## config.mk

```make
export PLATFORM = ihp-sg13g2
export DESIGN_NAME = ctrl_pipeline
export DESIGN_NICKNAME = d
export VERILOG_FILES = /design/src/rtl/ctrl_pkg.sv /design/src/rtl/ctrl_stage_reg.sv /design/src/rtl/ctrl_pipeline.sv
export SDC_FILE = /design/constraint.sdc
export NUM_CORES = 1
export LEC_CHECK = 0
export BUFFER_PORTS_ARGS = -buffer_cell sg13g2_buf_2
export CAP_MARGIN = 20
export CORE_MARGIN = 22
export CORE_UTILIZATION = 54
export DETAILED_ROUTE_END_ITERATION = 6
export PLACE_DENSITY = 0.82
export REMOVE_ABC_BUFFERS = 1
export SLEW_MARGIN = 20
export SYNTH_ARGS = -nofsm -noshare
export SYNTH_HDL_FRONTEND = slang
export SYNTH_HIERARCHICAL = 1
export SYNTH_SLANG_ARGS = --single-unit
```

## constraint.sdc

```tcl
create_clock -name clk_i -period 2.95 [get_ports clk_i]
set_input_delay 0.4425 -clock clk_i [delete_from_list [all_inputs] [get_ports clk_i]]
set_output_delay 0.4425 -clock clk_i [all_outputs]
set_load 0.03 [all_outputs]
```

## src/rtl/ctrl_pkg.sv

```systemverilog
// Shared definitions for the decode-control consumer pipeline:
// control bundle layout, forwarding encodings and the forwarding selector.
package ctrl_pkg;

    localparam int unsigned CTRL_W = 10;

    // Bit positions inside the control bundle
    localparam int unsigned CB_ALUSRC     = 9;
    localparam int unsigned CB_MEM_TO_REG = 8;
    localparam int unsigned CB_REG_WRITE  = 7;
    localparam int unsigned CB_REG_DEST   = 6;
    localparam int unsigned CB_MEM_READ   = 5;
    localparam int unsigned CB_MEM_WRITE  = 4;
    localparam int unsigned CB_BRANCH     = 3;
    localparam int unsigned CB_JUMP       = 2;

    typedef struct packed {
        logic       alusrc;
        logic       mem_to_reg;
        logic       reg_write;
        logic       reg_dest;
        logic       mem_read;
        logic       mem_write;
        logic       branch;
        logic       jump;
        logic [1:0] alu_op;
    } ctrl_t;

    typedef enum logic [1:0] {
        FWD_RF  = 2'b00,
        FWD_WB  = 2'b01,
        FWD_MEM = 2'b10
    } fwd_sel_e;

    // Operand source for one EX source register; the younger MEM result wins over WB
    function automatic fwd_sel_e fwd_select(
        input logic       mem_valid,
        input logic       mem_reg_write,
        input logic [4:0] mem_rd,
        input logic       wb_valid,
        input logic       wb_reg_write,
        input logic [4:0] wb_rd,
        input logic [4:0] rs
    );
        if (mem_valid && mem_reg_write && (mem_rd != 5'd0) && (mem_rd == rs))
            return FWD_MEM;
        else if (wb_valid && wb_reg_write && (wb_rd != 5'd0) && (wb_rd == rs))
            return FWD_WB;
        else
            return FWD_RF;
    endfunction

endpackage

```

## src/rtl/ctrl_stage_reg.sv

```systemverilog
// Generic pipeline stage register: hold keeps contents, bubble loads all-zero.
module ctrl_stage_reg #(
    parameter int unsigned W = 8
) (
    input  logic         i_clk,
    input  logic         i_rst_n,
    input  logic         i_hold,
    input  logic         i_bubble,
    input  logic [W-1:0] i_d,
    output logic [W-1:0] o_q
);

    logic [W-1:0] r_q;

    // Stage update: hold beats bubble so a frozen stage keeps its instruction
    always_ff @(posedge i_clk or negedge i_rst_n) begin
        if (!i_rst_n)
            r_q <= '0;
        else if (i_hold)
            r_q <= r_q;
        else if (i_bubble)
            r_q <= '0;
        else
            r_q <= i_d;
    end

    assign o_q = r_q;

endmodule

```

## src/rtl/ctrl_pipeline.sv

```systemverilog
// EX/MEM/WB control pipeline with load-use stall, EX redirect flush,
// operand forwarding selects and a saturating bubble counter.
module ctrl_pipeline #(
    parameter int unsigned CTRL_W = ctrl_pkg::CTRL_W,
    parameter int unsigned CNT_W  = 16
) (
    input  logic              clk_i,
    input  logic              rst_ni,
    input  logic              id_valid_i,
    input  logic [CTRL_W-1:0] id_ctrl_i,
    input  logic [4:0]        id_rs1_i,
    input  logic [4:0]        id_rs2_i,
    input  logic [4:0]        id_rd_i,
    input  logic              ex_branch_cond_i,
    input  logic              mem_ready_i,
    output logic              ex_valid_o,
    output logic [CTRL_W-1:0] ex_ctrl_o,
    output logic [4:0]        ex_rd_o,
    output logic              mem_valid_o,
    output logic [CTRL_W-1:0] mem_ctrl_o,
    output logic [4:0]        mem_rd_o,
    output logic              wb_valid_o,
    output logic              wb_reg_write_o,
    output logic              wb_mem_to_reg_o,
    output logic [4:0]        wb_rd_o,
    output logic              stall_o,
    output logic              flush_o,
    output logic [1:0]        fwd_a_o,
    output logic [1:0]        fwd_b_o,
    output logic [CNT_W-1:0]  bubble_cnt_o
);

    import ctrl_pkg::*;

    localparam int unsigned IDEX_W  = 1 + CTRL_W + 15;
    localparam int unsigned EXMEM_W = 1 + CTRL_W + 5;
    localparam int unsigned MEMWB_W = 1 + 1 + 1 + 5;

    logic [IDEX_W-1:0]  w_idex_d,  w_idex_q;
    logic [EXMEM_W-1:0] w_exmem_d, w_exmem_q;
    logic [MEMWB_W-1:0] w_memwb_d, w_memwb_q;

    logic              w_ex_valid;
    logic [CTRL_W-1:0] w_ex_ctrl;
    logic [4:0]        w_ex_rs1, w_ex_rs2, w_ex_rd;
    logic              w_mem_valid;
    logic [CTRL_W-1:0] w_mem_ctrl;
    logic [4:0]        w_mem_rd;
    logic              w_wb_valid, w_wb_reg_write, w_wb_mem_to_reg;
    logic [4:0]        w_wb_rd;

    logic w_freeze, w_redirect, w_loaduse, w_idex_bubble, w_count_bubble;
    logic w_stall, w_flush;
    logic [1:0] w_fwd_a, w_fwd_b;

    logic [CNT_W-1:0] r_bubble_cnt;

    assign w_idex_d  = {1'b1, id_ctrl_i, id_rs1_i, id_rs2_i, id_rd_i};
    assign {w_ex_valid, w_ex_ctrl, w_ex_rs1, w_ex_rs2, w_ex_rd} = w_idex_q;

    assign w_exmem_d = {w_ex_valid, w_ex_ctrl, w_ex_rd};
    assign {w_mem_valid, w_mem_ctrl, w_mem_rd} = w_exmem_q;

    assign w_memwb_d = {w_mem_valid, w_mem_ctrl[CB_REG_WRITE], w_mem_ctrl[CB_MEM_TO_REG], w_mem_rd};
    assign {w_wb_valid, w_wb_reg_write, w_wb_mem_to_reg, w_wb_rd} = w_memwb_q;

    // Hazard detection and per-cycle action selection
    always_comb begin
        w_freeze   = !mem_ready_i;
        w_redirect = w_ex_valid &&
                     ((w_ex_ctrl[CB_BRANCH] && ex_branch_cond_i) || w_ex_ctrl[CB_JUMP]);
        w_loaduse  = w_ex_valid && w_ex_ctrl[CB_MEM_READ] && (w_ex_rd != 5'd0) && id_valid_i &&
                     ((w_ex_rd == id_rs1_i) || (w_ex_rd == id_rs2_i));
        w_count_bubble = !w_freeze && (w_redirect || w_loaduse);
        w_idex_bubble  = w_redirect || w_loaduse || !id_valid_i;
        // Gated by reset so the freeze input cannot raise stall while the pipeline is cleared
        w_stall = rst_ni && (w_freeze || (w_loaduse && !w_redirect));
        w_flush = rst_ni && !w_freeze && w_redirect;
    end

    // Forwarding selects for both EX source operands
    always_comb begin
        w_fwd_a = fwd_select(w_mem_valid, w_mem_ctrl[CB_REG_WRITE], w_mem_rd,
                             w_wb_valid, w_wb_reg_write, w_wb_rd, w_ex_rs1);
        w_fwd_b = fwd_select(w_mem_valid, w_mem_ctrl[CB_REG_WRITE], w_mem_rd,
                             w_wb_valid, w_wb_reg_write, w_wb_rd, w_ex_rs2);
    end

    ctrl_stage_reg #(.W(IDEX_W)) u_idex (
        .i_clk    (clk_i),
        .i_rst_n  (rst_ni),
        .i_hold   (w_freeze),
        .i_bubble (w_idex_bubble),
        .i_d      (w_idex_d),
        .o_q      (w_idex_q)
    );

    ctrl_stage_reg #(.W(EXMEM_W)) u_exmem (
        .i_clk    (clk_i),
        .i_rst_n  (rst_ni),
        .i_hold   (w_freeze),
        .i_bubble (1'b0),
        .i_d      (w_exmem_d),
        .o_q      (w_exmem_q)
    );

    ctrl_stage_reg #(.W(MEMWB_W)) u_memwb (
        .i_clk    (clk_i),
        .i_rst_n  (rst_ni),
        .i_hold   (w_freeze),
        .i_bubble (1'b0),
        .i_d      (w_memwb_d),
        .o_q      (w_memwb_q)
    );

    // Saturating count of hazard bubbles (redirect or load-use, once per cycle)
    always_ff @(posedge clk_i or negedge rst_ni) begin
        if (!rst_ni)
            r_bubble_cnt <= '0;
        else if (w_count_bubble && (r_bubble_cnt != '1))
            r_bubble_cnt <= r_bubble_cnt + CNT_W'(1);
    end

    assign ex_valid_o      = w_ex_valid;
    assign ex_ctrl_o       = w_ex_ctrl;
    assign ex_rd_o         = w_ex_rd;
    assign mem_valid_o     = w_mem_valid;
    assign mem_ctrl_o      = w_mem_ctrl;
    assign mem_rd_o        = w_mem_rd;
    assign wb_valid_o      = w_wb_valid;
    assign wb_reg_write_o  = w_wb_reg_write;
    assign wb_mem_to_reg_o = w_wb_mem_to_reg;
    assign wb_rd_o         = w_wb_rd;
    assign stall_o         = w_stall;
    assign flush_o         = w_flush;
    assign fwd_a_o         = w_fwd_a;
    assign fwd_b_o         = w_fwd_b;
    assign bubble_cnt_o    = r_bubble_cnt;

endmodule

```

=== Yosys cells after proc, flatten, opt, wreduce, memory -nomap -nowiden ===
Cells that the tools add are included.
Widths: inputs -> output; s select.

* Input bits: 30
* Output and inout port bits: 62
* ROM bits: 0
* Bits in registers: 66
* Bits in latches: 0
* Bits in writable memories: 0
* Memories: 0

* Muxes and demuxes: 5
* Eq/ne operators: 7
* $lt $le $gt $ge: 0
* Bitwise logic cells: 0
* Divide/modulo/power cells: 0
* Shifts and indexed selects: 0
* Multiply operators: 0
* Add/subtract/negate cells: 1
* Reductions and logical operators: 31

{| class="wikitable"
|+ Operator list
! kind !! count
|-
| $eq 5x5->1 || 6
|-
| $mux 26 || 1
|-
| $logic_and 1x1->1 || 20
|-
| $add 16x1->16 const B || 1
|-
| $ne 16x16->1 const B || 1
|-
| $reduce_bool 5->1 || 3
|-
| $logic_or 1x1->1 || 5
|-
| $mux 2 || 2
|-
| $logic_not 1->1 || 3
|-
| $mux 1 || 2
|}

=== Longest topological paths before layout ===
Gate-level depths: netlist of the first run.

* Depth after elaboration: 7
* Gate-level depth with buffers: 8

=== By module ===
Netlist of the first run, hierarchy kept.

{| class="wikitable"
|+ Modules (own cells, without submodules)
! module !! seq. area each (um2) !! area an instance (um2) !! times used !! cells an instance
|-
| ctrl_stage_reg at u_idex || 1,273.7 || 2,155.5 || 1 || 112
|-
| ctrl_pipeline || 783.8 || 2,141.0 || 1 || 133
|-
| ctrl_stage_reg at u_exmem || 783.8 || 1,335.4 || 1 || 69
|-
| ctrl_stage_reg at u_memwb || 391.9 || 640.5 || 1 || 33
|}

=== Worst setup path after synthesis of the first run ===
OpenSTA, ideal clock, no wires.

* Path kind: flip-flop to output port
* Start: reg u_exmem.r_q[2], in the netlist u_exmem/o_q[2]
* End: out fwd_a_o[0]
* Stages on the path, launching flop included: 6
* Data required time: 2,508 ps
* Setup slack: 1,125 ps
* Path buffers: 0
* Data arrival time: 1,382 ps
* Cell sequence: dfrbpq_1 > nor4_1 > nand2b_1 > nand3_1 > nor4_1 > nor4_1

* Longest elaborated chain between the ends: 4

{| class="wikitable"
|+ RTL lines
! element !! line !! text
|-
| start, declared || ctrl_stage_reg.sv:13 || <nowiki>logic [W-1:0] r_q;</nowiki>
|-
| start signal, assigned || ctrl_stage_reg.sv:20 || <nowiki>r_q <= r_q;</nowiki>
|-
| start signal, assigned || ctrl_stage_reg.sv:24 || <nowiki>r_q <= i_d;</nowiki>
|-
| $reduce_bool 5->1 || ctrl_pkg.sv:45 || <nowiki>if (mem_valid && mem_reg_write && (mem_rd != 5'd0) && (mem_rd == rs))</nowiki>
|-
| $logic_and 1x1->1 || ctrl_pkg.sv:45 ||
|-
| $logic_and 1x1->1 (*) || ctrl_pkg.sv:45 ||
|-
| $mux 2 (*) || ctrl_pkg.sv:45 ||
|-
| end, declared || ctrl_pipeline.sv:28 || <nowiki>output logic [1:0] fwd_a_o,</nowiki>
|}

Mark *: on every way between the ends. The rest lies on a longest branch, timed or not.

=== Worst setup path in the final report of the first run ===
* Start: reg u_exmem.r_q[1], in the netlist u_exmem/o_q[1]
* End: out fwd_a_o[0]

The elaborated chain is that of the path after synthesis.

==> impl_results.rst, run 1 <==
.. list-table::
   :header-rows: 1

   * - Metric
     - Value
   * - Post-DR wirelength/cell
     - 24.2 um
   * - Metal3 Resource Use GR
     - 11.3%
   * - Number of flip-flops and latches in the synthesized netlist
     - 66
   * - Worst-case clock skew
     - 4.30 ps
   * - ANT nets after route
     - 0
   * - Register-to-Register Setup Slack
     - 1370 ps
   * - Highest attainable clock frequency
     - 546 MHz
   * - Largest stage delay on the critical path
     - 280 ps
   * - Drt pass-1 iters
     - 4
   * - Cell-by-cell listing of the critical path
     - nor4_1 -> nand2b_1 -> nand3_1 -> nor4_1 -> nor4_1 -> buf_2
   * - Global Route Metal4 Usage
     - 0%
   * - CP Launch Type
     - flop
   * - Total of warnings raised by yosys
     - 6
   * - Largest net degree at the start of global routing
     - 17
   * - Global routing usage summed across all routing layers
     - 7.26%
   * - Placed Instance Area
     - 7050 um2
   * - Hold Violations, Final
     - 0
   * - Metal3 Wirelength
     - 5300 um
   * - Count of instances resized after the clock tree is built
     - 0
   * - Number of antenna violations at the first check in global routing
     - 0
   * - Register area share after synthesis
     - 51.5%
   * - Buffers on Ports
     - 91
   * - Average cell area after synthesis
     - 18.1 um2
   * - Largest cells by area after synthesis
     - sg13g2_dfrbpq_1 (52%), sg13g2_o21ai_1 (7.4%), sg13g2_nand2b_1 (6.7%)
   * - LEAKAGE
     - 284 nW
   * - Worst Setup Slack post-DPL
     - 1150 ps
   * - DIE AREA
     - 23000 um2
   * - Effective utilization at floorplan
     - 55.1%
   * - Vias in the first global route
     - 2761
   * - Leading cell types in the layout, fill and taps excluded
     - sg13g2_buf_2 (91), sg13g2_dfrbpq_1 (66), sg13g2_nand2_1 (55)
   * - Worst Path Arrival
     - 1390 ps
   * - Number of levels the H-tree was split into
     - 4
   * - DP HPWL
     - 9590 um
   * - Final weighted congestion of routability-driven global placement
     - 0.565
   * - Root cell of the clock tree
     - sg13g2_buf_4
   * - Clock buffer depth
     - 2
   * - Remaining DRCs
     - 0
   * - Die Wd
     - 152 um
   * - Most common cell after layout, fill and taps aside
     - sg13g2_buf_2
   * - Tightest Pin Transition
     - 251 ps
   * - Endpoint type of the worst setup path
     - output pin
   * - Detailed Route Iter0 Violations
     - 135
   * - Area growth, synth to finish
     - 19.8%
   * - Relative slew margins
     - 90.0%
   * - Total gr overflow
     - 0
   * - Most congested layer reported by global routing
     - Metal2
   * - Inserted Clock Buffers
     - 17
   * - Library cells used by synthesis
     - 27
   * - Number of violations of the max-capacitance limit
     - 0
   * - Final setup violation count
     - 0
   * - Critical path class
     - reg2out
   * - First-pass GRT wire length
     - 18700 um
   * - Share of cells above drive strength 1
     - 24.2%
   * - Total power divided by cell area
     - 303 nW/um2
   * - Sinks on the clock net
     - 66
   * - Routed length on Metal4
     - 143 um
   * - Crit Path Max Fanout
     - 6
   * - Core area
     - 11400 um2
   * - Area of all placed cells without fillers
     - 7520 um2
   * - Number of well taps
     - 0
   * - Via count
     - 2732
   * - Final cycle utilization of the critical path
     - 62.1%
   * - Most frequent cell on the critical path
     - sg13g2_nor4_1
   * - Status
     - complete, but fails checks
   * - Setup repair after global routing missed its margin
     - no
   * - Violations in the final reports
     - fanout limit
   * - Number of max-fanout violations in the final report
     - 1
   * - CTS tree
     - built
   * - Total power consumption of the routed design
     - 2.28 mW
   * - Post-Synthesis Cell Area
     - 6270 um2
   * - Number of instances in the synthesized netlist
     - 347
   * - Cell type with the highest aggregate area in the netlist
     - sg13g2_dfrbpq_1
   * - Number of cell rows
     - 28
   * - Final cell utilization of the core
     - 66.1%
   * - Setup Buffers After CTS
     - 0
   * - DRT Metal2 WL
     - 6630 um
   * - Hold bufs inserted after CTS
     - 0
   * - Insertion delay of the later-clocked pin in the worst-skew pair
     - 330 ps
   * - Antenna fix cells
     - 0
   * - Setup TNS after final layout
     - 0 ps
   * - Highest-delay cell along the critical path
     - sg13g2_dfrbpq_1
   * - Worst vdd ir
     - 3.20 mV
   * - Data required time of the worst path
     - 2510 ps
   * - Vertical extent of the die
     - 152 um
   * - Final #Nets
     - 517
   * - Post-layout minimum cycle time
     - 1830 ps
   * - Number of max-slew violations in the final report
     - 0
   * - Portion of synthesized cell area occupied by the leading cell type
     - 51.5%
   * - I/O pins
     - 92
   * - Final WL
     - 12100 um
   * - Clock-pin slew reported for the worst setup and hold paths after clock tree synthesis
     - 30 ps
   * - Metal2 demand-to-capacity share in global routing
     - 18.7%
   * - Worst Setup Slack, final
     - 1120 ps
   * - Via-to-Cell Ratio
     - 5.47
   * - Path type of the worst min-delay path
     - in2reg
==> per-layer routing <==
layer   up-vias  share of wire [%]
Metal1     1489                  -
Metal2     1208                 55
Metal3       35                 44
Metal4        0                1.2
Metal5        -                  0
==> synthesized netlist by cell type <==
cell              n
sg13g2_or4_1      1
sg13g2_buf_16     1
sg13g2_a21oi_1    2
sg13g2_buf_8     14
sg13g2_nand2b_1  46
sg13g2_xnor2_1   19
sg13g2_and3_1     2
sg13g2_nor3_2     2
sg13g2_nand2b_2  11
sg13g2_nand2_1   55
sg13g2_inv_1      3
sg13g2_and4_1     1
sg13g2_tielo      1
sg13g2_o21ai_1   51
sg13g2_nand3_1   13
sg13g2_xor2_1    23
sg13g2_dfrbpq_1  66
sg13g2_nor4_1     6
sg13g2_mux2_1     2
sg13g2_nand4_1    7
sg13g2_nor2_1     6
sg13g2_a21o_1     2
sg13g2_and2_1     4
sg13g2_nand3b_1   1
sg13g2_tiehi      1
sg13g2_nor3_1     6
sg13g2_a22oi_1    1
==> power by group <==
part | switching (mW) | internal (mW)
combinational | 0.145 | 0.109
clock | 0.259 | 0.423
sequential | 0.0501 | 1.30
total | 0.454 | 1.83
==> registers in the layout (all words and copies together), names as in the netlist <==
register,cells
bubble_cnt_o,16
u_memwb/o_q,8
u_idex/o_q,26
u_exmem/o_q,16
==> area by class of cell <==
| type | count | area (um2) |
|---|---|---|
| tie cells | 16 | 116 |
| repair buffers | 122 | 1050 |
| clock buffers | 17 | 392 |
| clock inverters | 14 | 76.2 |
| fillers | 576 | 3860 |
| multi-input cells | 261 | 2630 |
| inverters | 3 | 16.3 |
| flip-flops and latches | 66 | 3230 |
==> through the flow <==
stage | hold WS (ps) | instances
floorplan | 294 | 346
global placement | 275 | 468
detailed placement | 275 | 468
CTS | 267 | 499
global route | 251 | 499
finish | 274 | 499
==> critical path: cells and delay by family (launching register included) <==
kind / cells / cell delay, ps
and+or+nand+nor: 5 / 640
DFF: 1 / 280
buffers and inverters: 1 / 130
==> worst paths after layout <==
kind | start | depth (start not counted) | to
max | u_exmem/o_q[1] | 6 | fwd_a_o[0]
min | id_rd_i[1] | 3 | u_idex/o_q[1]
max reg2reg | u_idex/o_q[3] | 8 | bubble_cnt_o[14]
min reg2reg | u_memwb/o_q[5] | 2 | u_memwb/o_q[5]
max in group asynchronous | rst_ni | 4 | u_memwb/o_q[1]
min in group asynchronous | rst_ni | 1 | u_exmem/o_q[14]
==> cell families after synthesis <==
group | synth area share, %
AO/OA/AOI/OAI | 8.24
XOR/XNOR | 9.72
buffers and inverters | 6.25
AND/OR/NAND/NOR | 23.4
other | 0.231
flip-flops | 51.5
multiplexers | 0.579
Note: power is estimated with default switching activity, not from simulation.
==> inputs of run 2 (changes only) <==
Clock period 2.95 ns to 1.9 ns, I/O delays scaled along.
==> run 2 against run 1 <==
Net effect: the run still ends with fanout limit unresolved; utilization up 0.14 points; sequential share of layout area fell by 0.093 points; clock power up 54%; register-to-register slack got worse by 1100 ps; global-route usage increased by 0.094 points; combinational power grew 56%; power increased by 55%; critical path type unchanged; critical endpoint unchanged; largest cell class unchanged; largest power group unchanged; highest routed layer unchanged.
==> impl_results.rst, run 2 (same netlist as run 1, synthesis figures left out) <==
.. list-table::
   :header-rows: 1

   * - Metric
     - Value
   * - Crit Path Max Fanout
     - 6
   * - Largest net degree at the start of global routing
     - 17
   * - Post-layout minimum cycle time
     - 1680 ps
   * - Crit path buffers/inverters
     - 1
   * - Final WL
     - 12100 um
   * - Number of max-slew violations in the final report
     - 0
   * - Tightest Pin Transition
     - 402 ps
   * - Area growth, synth to finish
     - 20.1%
   * - CTS tree
     - built
   * - Data required time of the worst path
     - 1620 ps
   * - Leading cell types in the layout, fill and taps excluded
     - sg13g2_buf_2 (92), sg13g2_dfrbpq_1 (66), sg13g2_nand2_1 (55)
   * - Total gr overflow
     - 0
   * - Final weighted congestion of routability-driven global placement
     - 0.557
   * - Final setup violation count
     - 0
   * - Worst-case clock skew
     - 3.42 ps
   * - Worst Setup Slack, final
     - 217 ps
   * - Core area
     - 11400 um2
   * - Worst vdd ir
     - 5.06 mV
   * - CP Launch Type
     - flop
   * - Vertical extent of the die
     - 152 um
   * - Vias in the first global route
     - 2786
   * - Cell-by-cell listing of the critical path
     - nor4_1 -> nand2b_1 -> nand3_1 -> nor4_1 -> nor4_1 -> buf_2
   * - Setup TNS after final layout
     - 0 ps
   * - First-pass GRT wire length
     - 19000 um
   * - Worst Hold Slack
     - 119 ps
   * - Relative slew margins
     - 84.0%
   * - Largest stage delay on the critical path
     - 290 ps
   * - Post-DR wirelength/cell
     - 24.2 um
   * - DRT Metal2 WL
     - 6710 um
   * - Root cell of the clock tree
     - sg13g2_buf_4
   * - Logic depth of the worst register-to-register path
     - 9
   * - I/O pins
     - 92
   * - Number of max-fanout violations in the final report
     - 1
   * - Hold Violations, Final
     - 0
   * - Crit path max-delay family
     - simple AND/OR/NAND/NOR gates
   * - DP HPWL
     - 9700 um
   * - Via-to-Cell Ratio
     - 5.57
   * - Setup repair after global routing missed its margin
     - no
   * - Most frequent cell on the critical path
     - sg13g2_nor4_1
   * - Drt pass-1 iters
     - 4
   * - DIE AREA
     - 23000 um2
   * - Via count
     - 2793
   * - Highest-delay cell along the critical path
     - sg13g2_dfrbpq_1
   * - Effective utilization at floorplan
     - 55.1%
   * - Final #Nets
     - 519
   * - Routed length on Metal4
     - 362 um
   * - Most common cell after layout, fill and taps aside
     - sg13g2_buf_2
   * - Buffers on Ports
     - 91
   * - Remaining DRCs
     - 0
   * - Number of antenna violations at the first check in global routing
     - 0
   * - Final cycle utilization of the critical path
     - 88.6%
   * - Hold bufs inserted after CTS
     - 0
   * - ANT nets after route
     - 0
   * - Sinks on the clock net
     - 66
   * - Number of levels the H-tree was split into
     - 4
   * - Number of well taps
     - 0
   * - LEAKAGE
     - 283 nW
   * - Number of cell rows
     - 28
   * - Count of instances resized after the clock tree is built
     - 0
   * - Sink of the worst hold path
     - u_idex/o_q[0]
   * - Violations in the final reports
     - fanout limit
   * - Layout fillers
     - 588
   * - Die Wd
     - 152 um
   * - Antenna fix cells
     - 0
   * - Number of violations of the max-capacitance limit
     - 0
   * - Total power divided by cell area
     - 469 nW/um2
   * - Clock-pin slew reported for the worst setup and hold paths after clock tree synthesis
     - 30 ps
   * - Inserted Clock Buffers
     - 17
   * - Share of cells above drive strength 1
     - 24.4%
   * - Metal3 Wirelength
     - 5060 um
   * - Detailed Route Iter0 Violations
     - 160
   * - Launching point of the worst reg2reg path
     - u_idex/o_q[3]
   * - Setup Buffers After CTS
     - 0
   * - Register-to-Register Setup Slack
     - 270 ps
   * - Insertion delay of the later-clocked pin in the worst-skew pair
     - 330 ps
   * - Worst hold path depth
     - 3
   * - Clock buffer depth
     - 2
   * - Levels on crit path
     - 6
   * - Global routing usage summed across all routing layers
     - 7.35%
   * - Highest attainable clock frequency
     - 594 MHz
   * - Capture point of the worst reg-to-reg path
     - u_idex/o_q[2]
   * - Hold wc startpoint
     - id_rd_i[0]
   * - Endpoint type of the worst setup path
     - output pin
   * - Critical path class
     - reg2out
   * - Path type of the worst min-delay path
     - in2reg
   * - Worst Path Arrival
     - 1400 ps
   * - Max reg flops
     - 26
   * - Worst Setup Slack post-DPL
     - 281 ps
   * - Status
     - complete, but fails checks
-- run 2: changes by cell type in the layout (fill, tap and decap cells not counted) --
cell          before  now
sg13g2_buf_2      91   92
sg13g2_buf_1      31   32
-- run 2: per-stage QoR --
| step | util [%] | cells | area, um2 | power, mW |
|---|---|---|---|---|
| 6_report | 66.2 | 501 | 7530 | 3.54 |
| 5_1_grt | 66.2 | 501 | 7530 | 3.66 |
| 4_1_cts | 66.2 | 501 | 7530 | 3.56 |
| 3_5_place_dp | 62.1 | 470 | 7070 | 2.50 |
| 3_3_place_gp | 62.1 | 470 | 7070 | 2.49 |
| 2_1_floorplan | - | 346 | 6000 | 2.33 |
-- run 2: worst reg2reg max path: cells and delay by family (launching register included) --
kind / cells / stage delay [ps]
AOI/OAI and AO/OA: 2 / 210
xor gates and xnor gates: 1 / 170
buffers and inverters: 2 / 310
DFF: 1 / 280
and+or+nand+nor: 4 / 540
-- run 2: power by group --
| part | internal (mW) | switching, mW |
|---|---|---|
| Combinational | 0.170 | 0.227 |
| Sequential | 2.01 | 0.0766 |
| Clock | 0.656 | 0.394 |
-- run 2: layout make-up --
cell class | instances | area, um2 | area share, %
Clock buffer | 17 | 392 | 5.20
Timing Repair Buffer | 124 | 1070 | 14.2
Clock inverter | 14 | 76.2 | 1.01
Tie cell | 16 | 116 | 1.54
Multi-Input combinational cell | 261 | 2630 | 34.9
Inverter | 3 | 16.3 | 0.217
Sequential cell | 66 | 3230 | 42.9
-- run 2: worst max path at each step --
stage | startpoint | end | slack (ps)
floorplan | mem_ready_i | flush_o | -40
global placement | id_rs1_i[1] | bubble_cnt_o[9] | 290
detailed placement | id_rs2_i[4] | u_idex/o_q[2] | 280
CTS | u_exmem/o_q[1] | fwd_a_o[0] | 190
global route | u_exmem/o_q[1] | fwd_a_o[0] | 80
finish | u_exmem/o_q[4] | fwd_a_o[0] | 220
-- run 2: routing by layer --
layer	part of all wire, %	track usage [%]
Metal4	3.0	0
Metal5	0	0
Metal3	42	10.9
Metal2	55	19.6
